`config.mk`:
```
export PLATFORM = ihp-sg13g2
export DESIGN_NAME = prog_sequencer
export DESIGN_NICKNAME = d
export VERILOG_FILES = /design/src/rtl/prog_sequencer.sv
export SDC_FILE = /design/constraint.sdc
export NUM_CORES = 1
export LEC_CHECK = 0
export ABC_CLOCK_PERIOD_IN_PS = 2900
export BUFFER_PORTS_ARGS = -buffer_cell sg13g2_buf_2
export CAP_MARGIN = 20
export CORE_UTILIZATION = 45
export CTS_BUF_LIST = sg13g2_buf_4 sg13g2_buf_8
export DETAILED_ROUTE_END_ITERATION = 8
export PLACE_DENSITY = 0.73
export SYNTH_ARGS = -nofsm -noshare
export SYNTH_HDL_FRONTEND = slang
export SYNTH_SLANG_ARGS = --single-unit
```
`constraint.sdc`:
```
create_clock -name Clock -period 2.9 [get_ports Clock]
set_clock_uncertainty 0.15 [all_clocks]
set_input_delay 0.145 -clock Clock [delete_from_list [all_inputs] [get_ports Clock]]
set_output_delay 0.145 -clock Clock [all_outputs]
set_load 0.1 [all_outputs]
```
`src/rtl/prog_sequencer.sv`:
```
// prog_sequencer
// Program sequencer for the 9-bit bus processor. Reads instruction words from a
// synchronous program ROM and hands them to the processor on DIN, holding Run
// high until the processor reports Done. For mvi the immediate word is fetched
// ahead of issue so DIN can switch to it in the processor's T1 step. A watchdog
// bounds how long an instruction may execute, and a reserved word halts the run.
module prog_sequencer #(
    parameter int unsigned ADDR_W    = 5,
    parameter logic [2:0]  MVI_OP    = 3'b001,
    parameter logic [8:0]  HALT_WORD = 9'b111111111,
    parameter int unsigned TIMEOUT   = 15
) (
    input  logic              Clock,
    input  logic              Resetn,
    input  logic              Start,
    input  logic              Abort,
    output logic [ADDR_W-1:0] rom_addr,
    input  logic [8:0]        rom_data,
    output logic [8:0]        DIN,
    output logic              Run,
    input  logic              Done,
    output logic              Busy,
    output logic              Halted,
    output logic              Error,
    output logic [ADDR_W-1:0] pc,
    output logic [7:0]        instr_count
);

    // Wide enough to hold TIMEOUT itself.
    localparam int unsigned WD_W = $clog2(TIMEOUT + 1);

    typedef enum logic [3:0] {
        S_IDLE,
        S_FETCH_I,
        S_LATCH_I,
        S_FETCH_M,
        S_LATCH_M,
        S_ISSUE,
        S_EXEC,
        S_HALTED,
        S_ERROR
    } state_t;

    state_t state;
    state_t next_state;

    // Instruction word, its immediate (mvi only) and the decoded mvi flag.
    logic [8:0]        instr;
    logic [8:0]        imm;
    logic              is_mvi;

    // Cycles spent in EXEC for the current instruction.
    logic [WD_W-1:0]   wd;

    // Next values of the registered processor-facing outputs.
    logic [8:0]        din_d;
    logic              run_d;
    logic              busy_d;
    logic              halted_d;
    logic              error_d;

    logic              wd_expired;
    logic              fetch_is_halt;
    logic              fetch_is_mvi;
    logic [ADDR_W-1:0] pc_step;

    // The increment on this cycle would bring the watchdog to TIMEOUT.
    assign wd_expired    = (wd == WD_W'(TIMEOUT - 1));
    assign fetch_is_halt = (rom_data == HALT_WORD);
    assign fetch_is_mvi  = (rom_data[8:6] == MVI_OP);
    // An mvi occupies two ROM words, so it advances pc by two.
    assign pc_step       = is_mvi ? ADDR_W'(2) : ADDR_W'(1);

    // State register.
    // NOTE: clocked blocks use non-blocking assignments so every register samples
    // pre-edge values, independent of block ordering in simulation.
    always_ff @(posedge Clock or negedge Resetn) begin
        if (!Resetn) begin
            state <= S_IDLE;
        end else begin
            state <= next_state;
        end
    end

    // Next-state decode; Abort overrides every other request.
    // NOTE: each combinational block assigns its outputs a default first so that no
    // path through the case statements leaves a value unassigned (no latches).
    always_comb begin
        next_state = state;
        if (Abort) begin
            next_state = S_IDLE;
        end else begin
            unique case (state)
                S_IDLE, S_HALTED, S_ERROR: begin
                    if (Start) begin
                        next_state = S_FETCH_I;
                    end
                end
                S_FETCH_I: next_state = S_LATCH_I;
                S_LATCH_I: begin
                    if (fetch_is_halt) begin
                        next_state = S_HALTED;
                    end else if (fetch_is_mvi) begin
                        next_state = S_FETCH_M;
                    end else begin
                        next_state = S_ISSUE;
                    end
                end
                S_FETCH_M: next_state = S_LATCH_M;
                S_LATCH_M: next_state = S_ISSUE;
                S_ISSUE:   next_state = S_EXEC;
                S_EXEC: begin
                    // Done wins over an expiring watchdog in the same cycle.
                    if (Done) begin
                        next_state = S_FETCH_I;
                    end else if (wd_expired) begin
                        next_state = S_ERROR;
                    end
                end
                default:   next_state = S_IDLE;
            endcase
        end
    end

    // Output decode: ROM address from state/pc, plus next values of the
    // registered outputs, so each output register tracks the state it enters.
    always_comb begin
        rom_addr = pc;
        din_d    = '0;
        run_d    = 1'b0;
        busy_d   = 1'b0;
        halted_d = 1'b0;
        error_d  = 1'b0;

        // The immediate sits in the word after the opcode, wrapping at the top.
        if (state == S_FETCH_M) begin
            rom_addr = pc + 1'b1;
        end

        run_d = (next_state == S_EXEC);
        if (run_d) begin
            // First Run cycle carries the opcode (T0); mvi then switches to the
            // immediate for the rest of EXEC.
            din_d = (state == S_ISSUE || !is_mvi) ? instr : imm;
        end

        busy_d   = !(next_state inside {S_IDLE, S_HALTED, S_ERROR});
        halted_d = (next_state == S_HALTED);
        error_d  = (next_state == S_ERROR);
    end

    // Registered processor-facing and status outputs.
    always_ff @(posedge Clock or negedge Resetn) begin
        if (!Resetn) begin
            DIN    <= '0;
            Run    <= 1'b0;
            Busy   <= 1'b0;
            Halted <= 1'b0;
            Error  <= 1'b0;
        end else begin
            DIN    <= din_d;
            Run    <= run_d;
            Busy   <= busy_d;
            Halted <= halted_d;
            Error  <= error_d;
        end
    end

    // Datapath: program counter, instruction count, fetched words and watchdog.
    // NOTE: the fetched-word registers are reset along with the control state; they
    // are only a few flops, and a known value keeps DIN clean after reset.
    always_ff @(posedge Clock or negedge Resetn) begin
        if (!Resetn) begin
            pc          <= '0;
            instr_count <= '0;
            instr       <= '0;
            imm         <= '0;
            is_mvi      <= 1'b0;
            wd          <= '0;
        end else if (!Abort) begin
            unique case (state)
                S_IDLE, S_HALTED, S_ERROR: begin
                    if (Start) begin
                        pc          <= '0;
                        instr_count <= '0;
                    end
                end
                S_LATCH_I: begin
                    instr  <= rom_data;
                    is_mvi <= fetch_is_mvi;
                end
                S_LATCH_M: begin
                    imm <= rom_data;
                end
                S_ISSUE: begin
                    wd <= '0;
                end
                S_EXEC: begin
                    wd <= wd + 1'b1;
                    if (Done) begin
                        pc <= pc + pc_step;
                        if (instr_count != 8'hFF) begin
                            instr_count <= instr_count + 8'd1;
                        end
                    end
                end
                default: ;
            endcase
        end
    end

    // Structural invariants of the outputs.
    a_run_busy : assert property (@(posedge Clock) disable iff (!Resetn) Run |-> Busy);
    a_status   : assert property (@(posedge Clock) disable iff (!Resetn) $onehot0({Busy, Halted, Error}));
    a_din_idle : assert property (@(posedge Clock) disable iff (!Resetn) !Run |-> (DIN == 9'h000));
    a_issue_1c : assert property (@(posedge Clock) disable iff (!Resetn)
                                  (state == S_ISSUE) |=> (state inside {S_EXEC, S_IDLE}));
    a_abort    : assert property (@(posedge Clock) disable iff (!Resetn) Abort |=> (state == S_IDLE));

endmodule

```
# [After elaboration in Yosys (flattened, before gate mapping)]
# Cells that the tools add are included.
[totals] register_bits=53 inputBits=14 out_inout_bits=31 wordCells=68
[op_classes] n_addsub=4 eq_ne=18 mux=19 bitwise_logic=1 n_reduce_logical=14
[ops] op="$pmux W4 S7" count=1
[ops] op="$eq A4 B3 Y1 const B" count=6
[ops] op="$mux W8" count=3
[ops] op="$mux W9" count=2
[ops] op="$mux W4" count=4
[ops] op="$pmux W8 S2" count=1
[ops] op="$mux W5" count=3
[ops] op="$eq A4 B4 Y1 const B" count=3
[ops] op="$pmux W5 S2" count=1
[ops] op="$eq A9 B9 Y1 const B" count=1
[ops] op="$add A8 B1 Y8 const B" count=1
[ops] op="$eq A4 B2 Y1 const B" count=2
[ops] op="$logic_not A4 Y1" count=2
[ops] op="$ne A8 B8 Y1 const B" count=1
[ops] op="$pmux W4 S2" count=1
[ops] op="$mux W3" count=2
[ops] op="$ne A2 B2 Y1 const B" count=3
[ops] op="$reduce_and A2 Y1" count=3
[ops] op="$add A5 B1 Y5 const B" count=1
[ops] op="$add A5 B2 Y5" count=1
[ops] op="$reduce_and A5 Y1" count=1
[ops] op="$add A4 B1 Y4 const B" count=1
[ops] op="$eq A4 B1 Y1 const B" count=1
[ops] op="$reduce_and A4 Y1" count=1
[ops] op="other kinds (8)" count=10

# [Depth between registers and ports, before layout]
# Gate-level depths: netlist of run 1.
[logic_depth] word_depth=8 ltp_mapped=8 ltp_nobuf=6

# [Worst setup path after synthesis of run 1]
# OpenSTA, ideal clock, no wires.
[synth_timing] path_type="register to output" from="reg, netlist name Error" to="out rom_addr[4]" arrival_ns=1.671 required_ns=2.605 slack_ns=0.934 path_stages_with_launch=6 path_cell_list="dfrbpq_1 -> buf_4 -> nor3_1 -> and2_1 -> nand4_1 -> xnor2_1"
[synth_rtl] item="end: declaration" line_no="17" source="output logic [ADDR_W-1:0] rom_addr,"

# [Worst setup path in the final report of run 1]
[layout_timing] from="reg state[0]" to="out rom_addr[4]"
[layout_via] elab_chain_len=2
[layout_rtl] item="start: declaration" line_no="44" source="state_t state;"
[layout_rtl] item="start signal: assignment" line_no="81" source="state <= next_state;"
[layout_rtl] item="$eq A4 B2 Y1" line_no="136" source="if (state == S_FETCH_M) begin"
[layout_rtl] item="$mux W5" line_no="136"
# No other way between the ends.

==> impl_metrics.json, run 1 <==
{
  "register_area_mm2": 0.00255,
  "drtIter0Drc": 113,
  "n_fill_cell": 533,
  "end_kind": "primary output",
  "place_ws_ns": 1.13,
  "wirelength_mm": 7.90,
  "metal4_usage": 0,
  "reg2reg_from": "Error",
  "viasPerCell": 6.12,
  "gr-usage-all-layers": 0.0632,
  "p_per_area_mw_per_mm2": 336,
  "synthFlopType": "dfrbpq_1",
  "clk_pin_slew_worst_paths_ns": 0.05,
  "ys_ff_latch": 52,
  "fmax_ghz": 0.536,
  "status": "completed",
  "setup_viol": 0,
  "synth_cells": 252,
  "drive_gt1_frac": 0.170,
  "die_y_um": 136,
  "required_ns": 2.61,
  "power_switching_mw": 0.370,
  "cts_tree": "built",
  "antenna_left": 0,
  "syn_area_per_cell_um2": 18.1,
  "finalPower_mw": 1.79,
  "cp_slowest_stage_delay_ns": 0.23,
  "rows": 26,
  "rsz0062_at_grt": "false",
  "period_minus_slack_ns": 1.87,
  "timing.final.ws_setup_ns": 1.03,
  "io-pin-count": 45,
  "setup-tns-final_ns": 0,
  "synth.top_cell.area_share": 0.558,
  "clk_latency_ns": 0.24,
  "cts.repair.resized": 0,
  "dieArea_mm2": 0.0184,
  "gp_congestion": 0.457,
  "grt_pass1_wl_mm": 12.9,
  "combPwrFrac": 0.167,
  "maxSlewHeadroom": 0.751,
  "cp.arrival_ns": 1.57,
  "max-vdd-ir-drop_mv": 2.33,
  "hpwl_mm": 5.85,
  "worst-setup-path-type": "reg2out",
  "h-tree-depth": 3,
  "synth.most_common_cell": "dfrbpq_1",
  "syn_area_mm2": 0.00456,
  "root_buffer": "buf_4",
  "startpoint_type": "register",
  "antenna_found_initial": 0,
  "clock_power_share": 0.150,
  "num_tap_cells": 0,
  "synth.area.top_cells": "dfrbpq_1 (56%), mux2_1 (8.0%), nand2_1 (4.6%)",
  "startpoint": "state[0]",
  "seq_power_share": 0.683,
  "portBuffers": 44,
  "start_util": 0.463,
  "top_usage_layer": "Metal2",
  "max_slew.worst_pin.slew_ns": 0.624,
  "clock-sinks": 52,
  "slowest_stage": "dfrbpq_1",
  "post_drt_wl_per_cell_um": 24.0,
  "coreArea_mm2": 0.00986,
  "cts_setup_buffers": 0,
  "area_growth_pct": 16.9,
  "max_cap_violations": 0,
  "grt-ovfl-total": 0,
  "num_vias": 2015,
  "maxSlewViolCount": 0,
  "hold_viol_final": 0,
  "min_path_type": "in2reg",
  "synth_commonest_cells": "dfrbpq_1 (52), nand2_1 (29), a21oi_1 (20), mux2_1 (20), o21ai_1 (20)",
  "yosys.area.top_type": "dfrbpq_1",
  "swShare": 0.207,
  "grt_max_degree": 9,
  "postLayoutCellArea_mm2": 0.00533,
  "p_int_mw": 1.42,
  "p_leak_nw": 313,
  "drv_fanout": 0,
  "cp_cell_sequence": "buf_1 -> nand2_1 -> nor3_1 -> and2_1 -> nand4_1 -> xnor2_1 -> buf_2",
  "ys_types": 31,
  "fp.dieW_um": 136,
  "yosysSeqAreaShare": 0.558,
  "drc_errors": 0,
  "final_nets": 341,
  "cts_buffers": 9,
  "yosysWarnings": 1,
  "holdCritStartpoint": "Done",
  "antenna_cells": 0,
  "holdWs_ns": 0.0437,
  "first_pass_iters": 4,
  "grt_pass1_vias": 2132,
  "grt_use_metal2": 0.170,
  "syn_nets": 266,
  "cts_buffer_depth": 2,
  "place_area_mm2": 0.00502,
  "path_max_fanout": 5,
  "multi_input_area_mm2": 0.00185,
  "fin_crit_sh": 0.644,
  "use_metal3": 0.0923
}
## flip-flops by register name, indices dropped and copies added (netlist names)
register	cells
Busy	1
instr_count	8
Halted	1
is_mvi	1
Run	1
Error	1
state	3
imm	9
wd	4
DIN	9
pc	5
instr	9
## power groups by stage
stage	combinational [mW]	sequential, mW	clock [mW]
2_1_floorplan	0.196	1.25	0
3_3_place_gp	0.281	1.24	0
3_5_place_dp	0.283	1.24	0
4_1_cts	0.296	1.22	0.278
5_1_grt	0.331	1.24	0.304
6_report	0.299	1.23	0.269
## what timing repair did
action	in CTS	in global routing
endpoints found under the hold margin	22	0
endpoints found under the setup margin	0	0
hold buffers	10	0
## layout make-up
type / count / share of cell area
Sequential cell: 52 / 0.478
Multi-Input combinational cell: 177 / 0.346
Timing Repair Buffer: 77 / 0.137
Clock buffer: 9 / 0.0245
Inverter: 10 / 0.0102
Clock inverter: 4 / 0.00408
## stage by stage
step / utilization / cells
final: 0.541 / 329
after global routing: 0.541 / 329
after CTS: 0.541 / 329
after detailed placement: 0.509 / 306
after global placement: 0.509 / 306
after floorplan: - / 252
## logic make-up after synthesis
group | synth area share
AOI/OAI and AO/OA | 0.107
muxes | 0.0796
and+or+nand+nor | 0.193
DFF | 0.558
xor gates and xnor gates | 0.0255
buffers and inverters | 0.0366
## worst paths after layout
check	to	slack (ns)	cells after the start
worst max-delay path	rom_addr[4]	1.03	7
worst min-delay path	Error	0.04	4
worst max register to register	imm[7]	1.10	5
worst min register to register	DIN[3]	0.15	2
max in group asynchronous	wd[1]	1.50	5
min in group asynchronous	imm[4]	0.34	2
## worst max-delay path, delay by kind of cell (launching register included)
family / cells / cell delay [ns]
buffers and inverters: 2 / 0.37
XOR/XNOR: 1 / 0.10
flip-flops: 1 / 0.23
AND/OR/NAND/NOR: 4 / 0.65
## per-layer routing
| metal | vias to the layer above | routed length [um] |
|---|---|---|
| Metal3 | 29 | 3280 |
| Metal4 | 0 | 135 |
| Metal1 | 1067 | - |
| Metal2 | 919 | 4480 |
| Metal5 | - | 0 |
## placed cells by master (no fill, tap or decap), types with 4 or more instances in the layout
master / n
buf_2: 44
nor3_1: 10
nand3_1: 7
buf_1: 23
dfrbpq_1: 52
nand4_1: 5
o21ai_1: 20
nand2_1: 29
a21o_1: 4
a21oi_1: 20
dlygate4sd3_1: 10
mux2_1: 20
buf_4: 9
nor2_1: 15
nor2b_1: 4
and2_1: 5
nand2b_1: 6
inv_1: 14
or2_1: 4
xor2_1: 5
No activity file was read; power rests on OpenSTA's default activity.
==> run 2, diff against run 1 <==
--- a/config.mk
+++ b/config.mk
@@ -5,7 +5,8 @@
 export SDC_FILE = /design/constraint.sdc
 export NUM_CORES = 1
 export LEC_CHECK = 0
-export ABC_CLOCK_PERIOD_IN_PS = 2900
+export ABC_AREA = 1
+export ABC_CLOCK_PERIOD_IN_PS = 1950
 export BUFFER_PORTS_ARGS = -buffer_cell sg13g2_buf_2
 export CAP_MARGIN = 20
 export CORE_UTILIZATION = 45
==> constraint.sdc (replaced) <==
create_clock -name Clock -period 1.95 [get_ports Clock]
set_clock_uncertainty 0.15 [all_clocks]
set_input_delay 0.0975 -clock Clock [delete_from_list [all_inputs] [get_ports Clock]]
set_output_delay 0.0975 -clock Clock [all_outputs]
set_load 0.1 [all_outputs]
==> impl_metrics.json, run 2 <==
{
  "clock-sinks": 52,
  "n_fill_cell": 576,
  "portBuffers": 44,
  "slowest_stage": "dfrbpq_1",
  "synth_cells": 312,
  "post_drt_wl_per_cell_um": 21.1,
  "root_buffer": "buf_4",
  "grt_max_degree": 9,
  "grt-ovfl-total": 0,
  "yosysWarnings": 1,
  "synth_commonest_cells": "nand2_1 (75), dfrbpq_1 (52), o21ai_1 (35)",
  "post-place-cells": 369,
  "end_kind": "primary output",
  "p_leak_nw": 305,
  "cts_buffer_depth": 2,
  "cts_buffers": 9,
  "synth.top_cell.area_share": 0.539,
  "antenna_cells": 0,
  "dieArea_mm2": 0.0189,
  "cp_slowest_stage_delay_ns": 0.26,
  "highest_layer": "Metal4",
  "startpoint_type": "register",
  "yosys.area.top_type": "dfrbpq_1",
  "gr-usage-all-layers": 0.0619,
  "num_vias": 2230,
  "reg.largest.list": "DIN (9), imm (9), instr (9)",
  "maxSlewHeadroom": 0.902,
  "final_nets": 405,
  "syn_area_per_cell_um2": 15.2,
  "grt_pass1_wl_mm": 13.6,
  "layout_common_cells": "nand2_1 (75), dfrbpq_1 (50), buf_2 (44)",
  "ys_ff_latch": 52,
  "min_path_type": "in2reg",
  "place_ws_ns": 0.486,
  "max_slew.worst_pin.slew_ns": 0.247,
  "setup_viol": 0,
  "hold_buffers": 11,
  "fin_cells": 393,
  "wl_metal3_mm": 3.51,
  "rsz0062_at_grt": "false",
  "worst-setup-path-type": "reg2out",
  "syn_area_mm2": 0.00473,
  "critPathMostFrequentCell": "nand2_1",
  "start_util": 0.471,
  "h-tree-depth": 3,
  "hold_viol_final": 0,
  "setup-tns-final_ns": 0,
  "ys_types": 31,
  "cts_tree": "built",
  "coreArea_mm2": 0.0100,
  "antenna_left": 0,
  "grt_pass1_vias": 2254,
  "hpwl_mm": 6.43,
  "drive_gt1_frac": 0.188,
  "synthFlopType": "dfrbpq_1",
  "cts_setup_buffers": 0,
  "route.metal4.wl_um": 233,
  "drc_errors": 0,
  "cp.arrival_ns": 1.47,
  "gp_congestion": 0.472,
  "p_per_area_mw_per_mm2": 573,
  "rows": 26,
  "fin_crit_sh": 0.879,
  "maxSlewViolCount": 0,
  "first_pass_iters": 4,
  "period_minus_slack_ns": 1.71,
  "drt-metal2-wl_mm": 4.54,
  "fmax_ghz": 0.583,
  "max-vdd-ir-drop_mv": 10.2,
  "drv_fanout": 0,
  "fp.dieW_um": 138,
  "status": "completed",
  "yosysSeqAreaShare": 0.539,
  "cts.repair.resized": 0,
  "synth.area.top_cells": "dfrbpq_1 (54%), nand2_1 (12%), o21ai_1 (6.7%)",
  "num_tap_cells": 0,
  "syn_nets": 326,
  "clk_latency_ns": 0.24,
  "timing.final.ws_setup_ns": 0.236,
  "antenna_found_initial": 0,
  "wirelength_mm": 8.28,
  "area_growth_pct": 16.7,
  "die_y_um": 138,
  "required_ns": 1.70,
  "synth.most_common_cell": "nand2_1",
  "clk_pin_slew_worst_paths_ns": 0.05,
  "io-pin-count": 45,
  "drtIter0Drc": 147,
  "final_common_cell": "nand2_1",
  "path_max_fanout": 7,
  "max_cap_violations": 0,
  "cp_cell_sequence": "nand2_1 -> nor3_1 -> nand2_1 -> nor2_1 -> nand2_1 -> xnor2_1 -> buf_2",
  "viasPerCell": 5.67
}
-- run 2: cell count changes after synthesis, moves of 5 or more --
| cell | delta |
|---|---|
| o21ai_1 | +15 |
| nand2_1 | +46 |
| nor3_1 | -5 |
| nor2_1 | +5 |
| nor2_2 | +5 |
| nand2_2 | +5 |
| a21oi_1 | -5 |
| inv_1 | +21 |
| mux2_1 | -20 |
| buf_2 | -6 |
| nand3_1 | +20 |
-- run 2: path summary, 6_finish.rpt --
kind,startpoint,to,slack [ns],depth (start not counted)
max,state[1],rom_addr[4],0.24,7
min,Start,state[2],0.03,4
max reg2reg,instr_count[0],instr_count[1],0.45,9
min reg2reg,instr[8],instr[8],0.15,2
max in group asynchronous,Resetn,instr_count[3],0.88,4
min in group asynchronous,Resetn,instr[3],0.26,2
-- run 2: worst max-delay path, delay by kind of cell, from the launching register on --
family                    cells  cell delay (ns)
xor gates and xnor gates      1             0.08
and+or+nand+nor               5             0.67
buffers and inverters         1             0.23
DFF                           1             0.26
-- run 2: cell families (layout without fill, tap and decap cells) --
| kind of cell | Yosys count | after routing | share of synthesized area |
|---|---|---|---|
| AND/OR/NAND/NOR | 156 | 156 | 0.273 |
| flip-flops | 52 | 52 | 0.539 |
| AO/OA/AOI/OAI | 53 | 53 | 0.104 |
| XOR/XNOR | 6 | 6 | 0.0184 |
| buffers and inverters | 45 | 126 | 0.0660 |
-- run 2: per-layer routing --
metal	GRT usage	vias to the layer above
Metal1	-	1202
Metal2	0.160	989
Metal4	0.000975	0
Metal3	0.0947	39
Metal5	0	-
-- run 2: report_power, final --
| part | internal (mW) | switching (mW) |
|---|---|---|
| clock network | 0.176 | 0.231 |
| registers | 1.80 | 0.120 |
| logic | 0.250 | 0.579 |
-- run 2: layout make-up --
cell class / instances / area [um2] / area share
inverter: 35 / 201 / 0.0365
clock buffer: 9 / 131 / 0.0237
sequential: 52 / 2550 / 0.462
timing repair buffer: 78 / 746 / 0.135
clock inverter: 4 / 21.8 / 0.00394
multi-input combinational: 215 / 1870 / 0.339
-- run 2: through the flow --
step	cell area (um2)	hold WS, ns	utilization	power, mW
6_report	5520	0.0271	0.549	3.16
4_1_cts	5520	0.0192	0.549	3.18
2_1_floorplan	4730	0.00567	-	2.57
3_3_place_gp	5190	0.108	0.516	2.74
5_1_grt	5520	0.0291	0.549	3.33
3_5_place_dp	5190	0.116	0.516	2.76
==> run 3, diff against run 2 <==
--- a/config.mk
+++ b/config.mk
@@ -13,6 +13,8 @@
 export CTS_BUF_LIST = sg13g2_buf_4 sg13g2_buf_8
 export DETAILED_ROUTE_END_ITERATION = 8
 export PLACE_DENSITY = 0.73
+export RECOVER_POWER = 50
+export SLEW_MARGIN = 15
 export SYNTH_ARGS = -nofsm -noshare
 export SYNTH_HDL_FRONTEND = slang
 export SYNTH_SLANG_ARGS = --single-unit
==> impl_metrics.json, run 3 (same netlist as run 2, synthesis figures left out) <==
{
  "maxSlewHeadroom": 0.827,
  "drtIter0Drc": 149,
  "start_util": 0.471,
  "end_kind": "primary output",
  "rr_worst_depth": 9,
  "rsz0062_at_grt": "false",
  "min_path_type": "in2reg",
  "r2r_end": "instr_count[1]",
  "grt_pass1_vias": 2254,
  "grt_max_degree": 9,
  "drv_fanout": 0,
  "final_common_cell": "nand2_1",
  "setup_viol": 0,
  "finalPower_mw": 3.15,
  "grt_pass1_wl_mm": 13.6,
  "cp_cell_sequence": "nand2_1 -> nor3_1 -> nand2_1 -> nor2_1 -> nand2_1 -> xnor2_1 -> buf_2",
  "slowest_stage": "dfrbpq_1",
  "cts_buffers": 9,
  "top_usage_layer": "Metal2",
  "status": "completed",
  "setup-tns-final_ns": 0,
  "critPathMostFrequentCell": "nand2_1",
  "io-pin-count": 45,
  "clk_pin_slew_worst_paths_ns": 0.05,
  "grt_use_metal2": 0.160,
  "area_growth_pct": 15.7,
  "grt-ovfl-total": 0,
  "n_fill_cell": 588,
  "max-vdd-ir-drop_mv": 10.2,
  "path_max_fanout": 7,
  "gp_congestion": 0.472,
  "cts_tree": "built",
  "gr-usage-all-layers": 0.0619,
  "period_minus_slack_ns": 1.72,
  "post_drt_wl_per_cell_um": 21.0,
  "fmax_ghz": 0.582,
  "dieArea_mm2": 0.0189,
  "final_nets": 405,
  "h-tree-depth": 3,
  "viasPerCell": 5.69,
  "drc_errors": 0,
  "p_leak_nw": 306,
  "holdCritStartpoint": "Start",
  "root_buffer": "buf_4",
  "antenna_cells": 0,
  "max_slew.worst_pin.slew_ns": 0.433,
  "cp_slowest_stage_delay_ns": 0.26,
  "clk_latency_ns": 0.24,
  "clock-sinks": 52,
  "reg2reg_from": "instr_count[0]",
  "multi_input_area_mm2": 0.00187,
  "metal4_usage": 0.000975,
  "first_pass_iters": 4,
  "rows": 26,
  "r2r_slack_ns": 0.46,
  "register_area_mm2": 0.00255,
  "die_y_um": 138,
  "holdPathEnd": "state[2]",
  "fin_crit_sh": 0.881,
  "fp.dieW_um": 138,
  "antenna_left": 0,
  "maxSlewViolCount": 0,
  "cts_setup_buffers": 0,
  "layout_common_cells": "nand2_1 (75), dfrbpq_1 (50), buf_1 (50)",
  "use_metal3": 0.0947,
  "p_per_area_mw_per_mm2": 576,
  "num_tap_cells": 0,
  "hold_viol_final": 0,
  "worst-setup-path-type": "reg2out",
  "cts_buffer_depth": 2,
  "required_ns": 1.70,
  "hpwl_mm": 6.43,
  "coreArea_mm2": 0.0100,
  "drive_gt1_frac": 0.120,
  "reg.largest.list": "DIN (9), imm (9), instr (9)",
  "wirelength_mm": 8.26,
  "antenna_found_initial": 0,
  "startpoint_type": "register",
  "portBuffers": 44,
  "max_cap_violations": 0,
  "num_vias": 2238,
  "whs_path_depth": 4,
  "cp.arrival_ns": 1.47
}
## run 3: changes by cell type in the layout (fill, tap and decap cells not counted)
cell   change
buf_1     +27
buf_2     -27
## run 3: metrics by stage
step           utilization  hold WS, ns  worst slack [ns]  instances  instance area (um2)
2_1_floorplan            -      0.00567             0.133        312                 4730
3_3_place_gp         0.516        0.108             0.548        369                 5190
3_5_place_dp         0.516        0.116             0.486        369                 5190
4_1_cts              0.549       0.0192             0.236        393                 5520
5_1_grt              0.544       0.0291            0.0995        393                 5470
6_report             0.544       0.0297             0.233        393                 5470
## run 3: cell type report
cell class                 instances  share of cell area
inverter                          35              0.0368
timing repair buffer              78               0.127
clock buffer                       9              0.0239
clock inverter                     4             0.00398
sequential                        52               0.466
multi-input combinational        215               0.342
## run 3: routing by layer
layer / routed length [um] / vias up
Metal1: - / 1201
Metal2: 4580 / 998
Metal3: 3530 / 39
Metal5: 0 / -
Metal4: 156 / 0
## run 3: repair_timing
item / CTS / global route
hold buffers: 11 / 0
gates resized for setup: 0 / 0
endpoints found under the hold margin: 25 / 0
## run 3: worst max-delay path by stage
stage | endpoint | startpoint | slack (ns) | cells after the start
global route | rom_addr[4] | state[1] | 0.1 | 7
finish | rom_addr[4] | state[1] | 0.23 | 7
global placement | rom_addr[4] | state[1] | 0.55 | 7
CTS | rom_addr[4] | state[1] | 0.24 | 7
floorplan | rom_addr[4] | Error | 0.13 | 7
detailed placement | instr_count[1] | instr_count[0] | 0.49 | 9
## run 3: critical path: cells and delay by family, from the launching register on
family / cells / cell delay [ns]
simple gates: 5 / 0.67
flops: 1 / 0.26
buf+inv: 1 / 0.23
xor+xnor: 1 / 0.08
## run 3: power breakdown
| group | total, mW | internal (mW) | switching (mW) |
|---|---|---|---|
| sequential | 1.92 | 1.80 | 0.120 |
| combinational | 0.821 | 0.241 | 0.580 |
| clock | 0.408 | 0.176 | 0.231 |
| total | 3.15 | 2.22 | 0.930 |
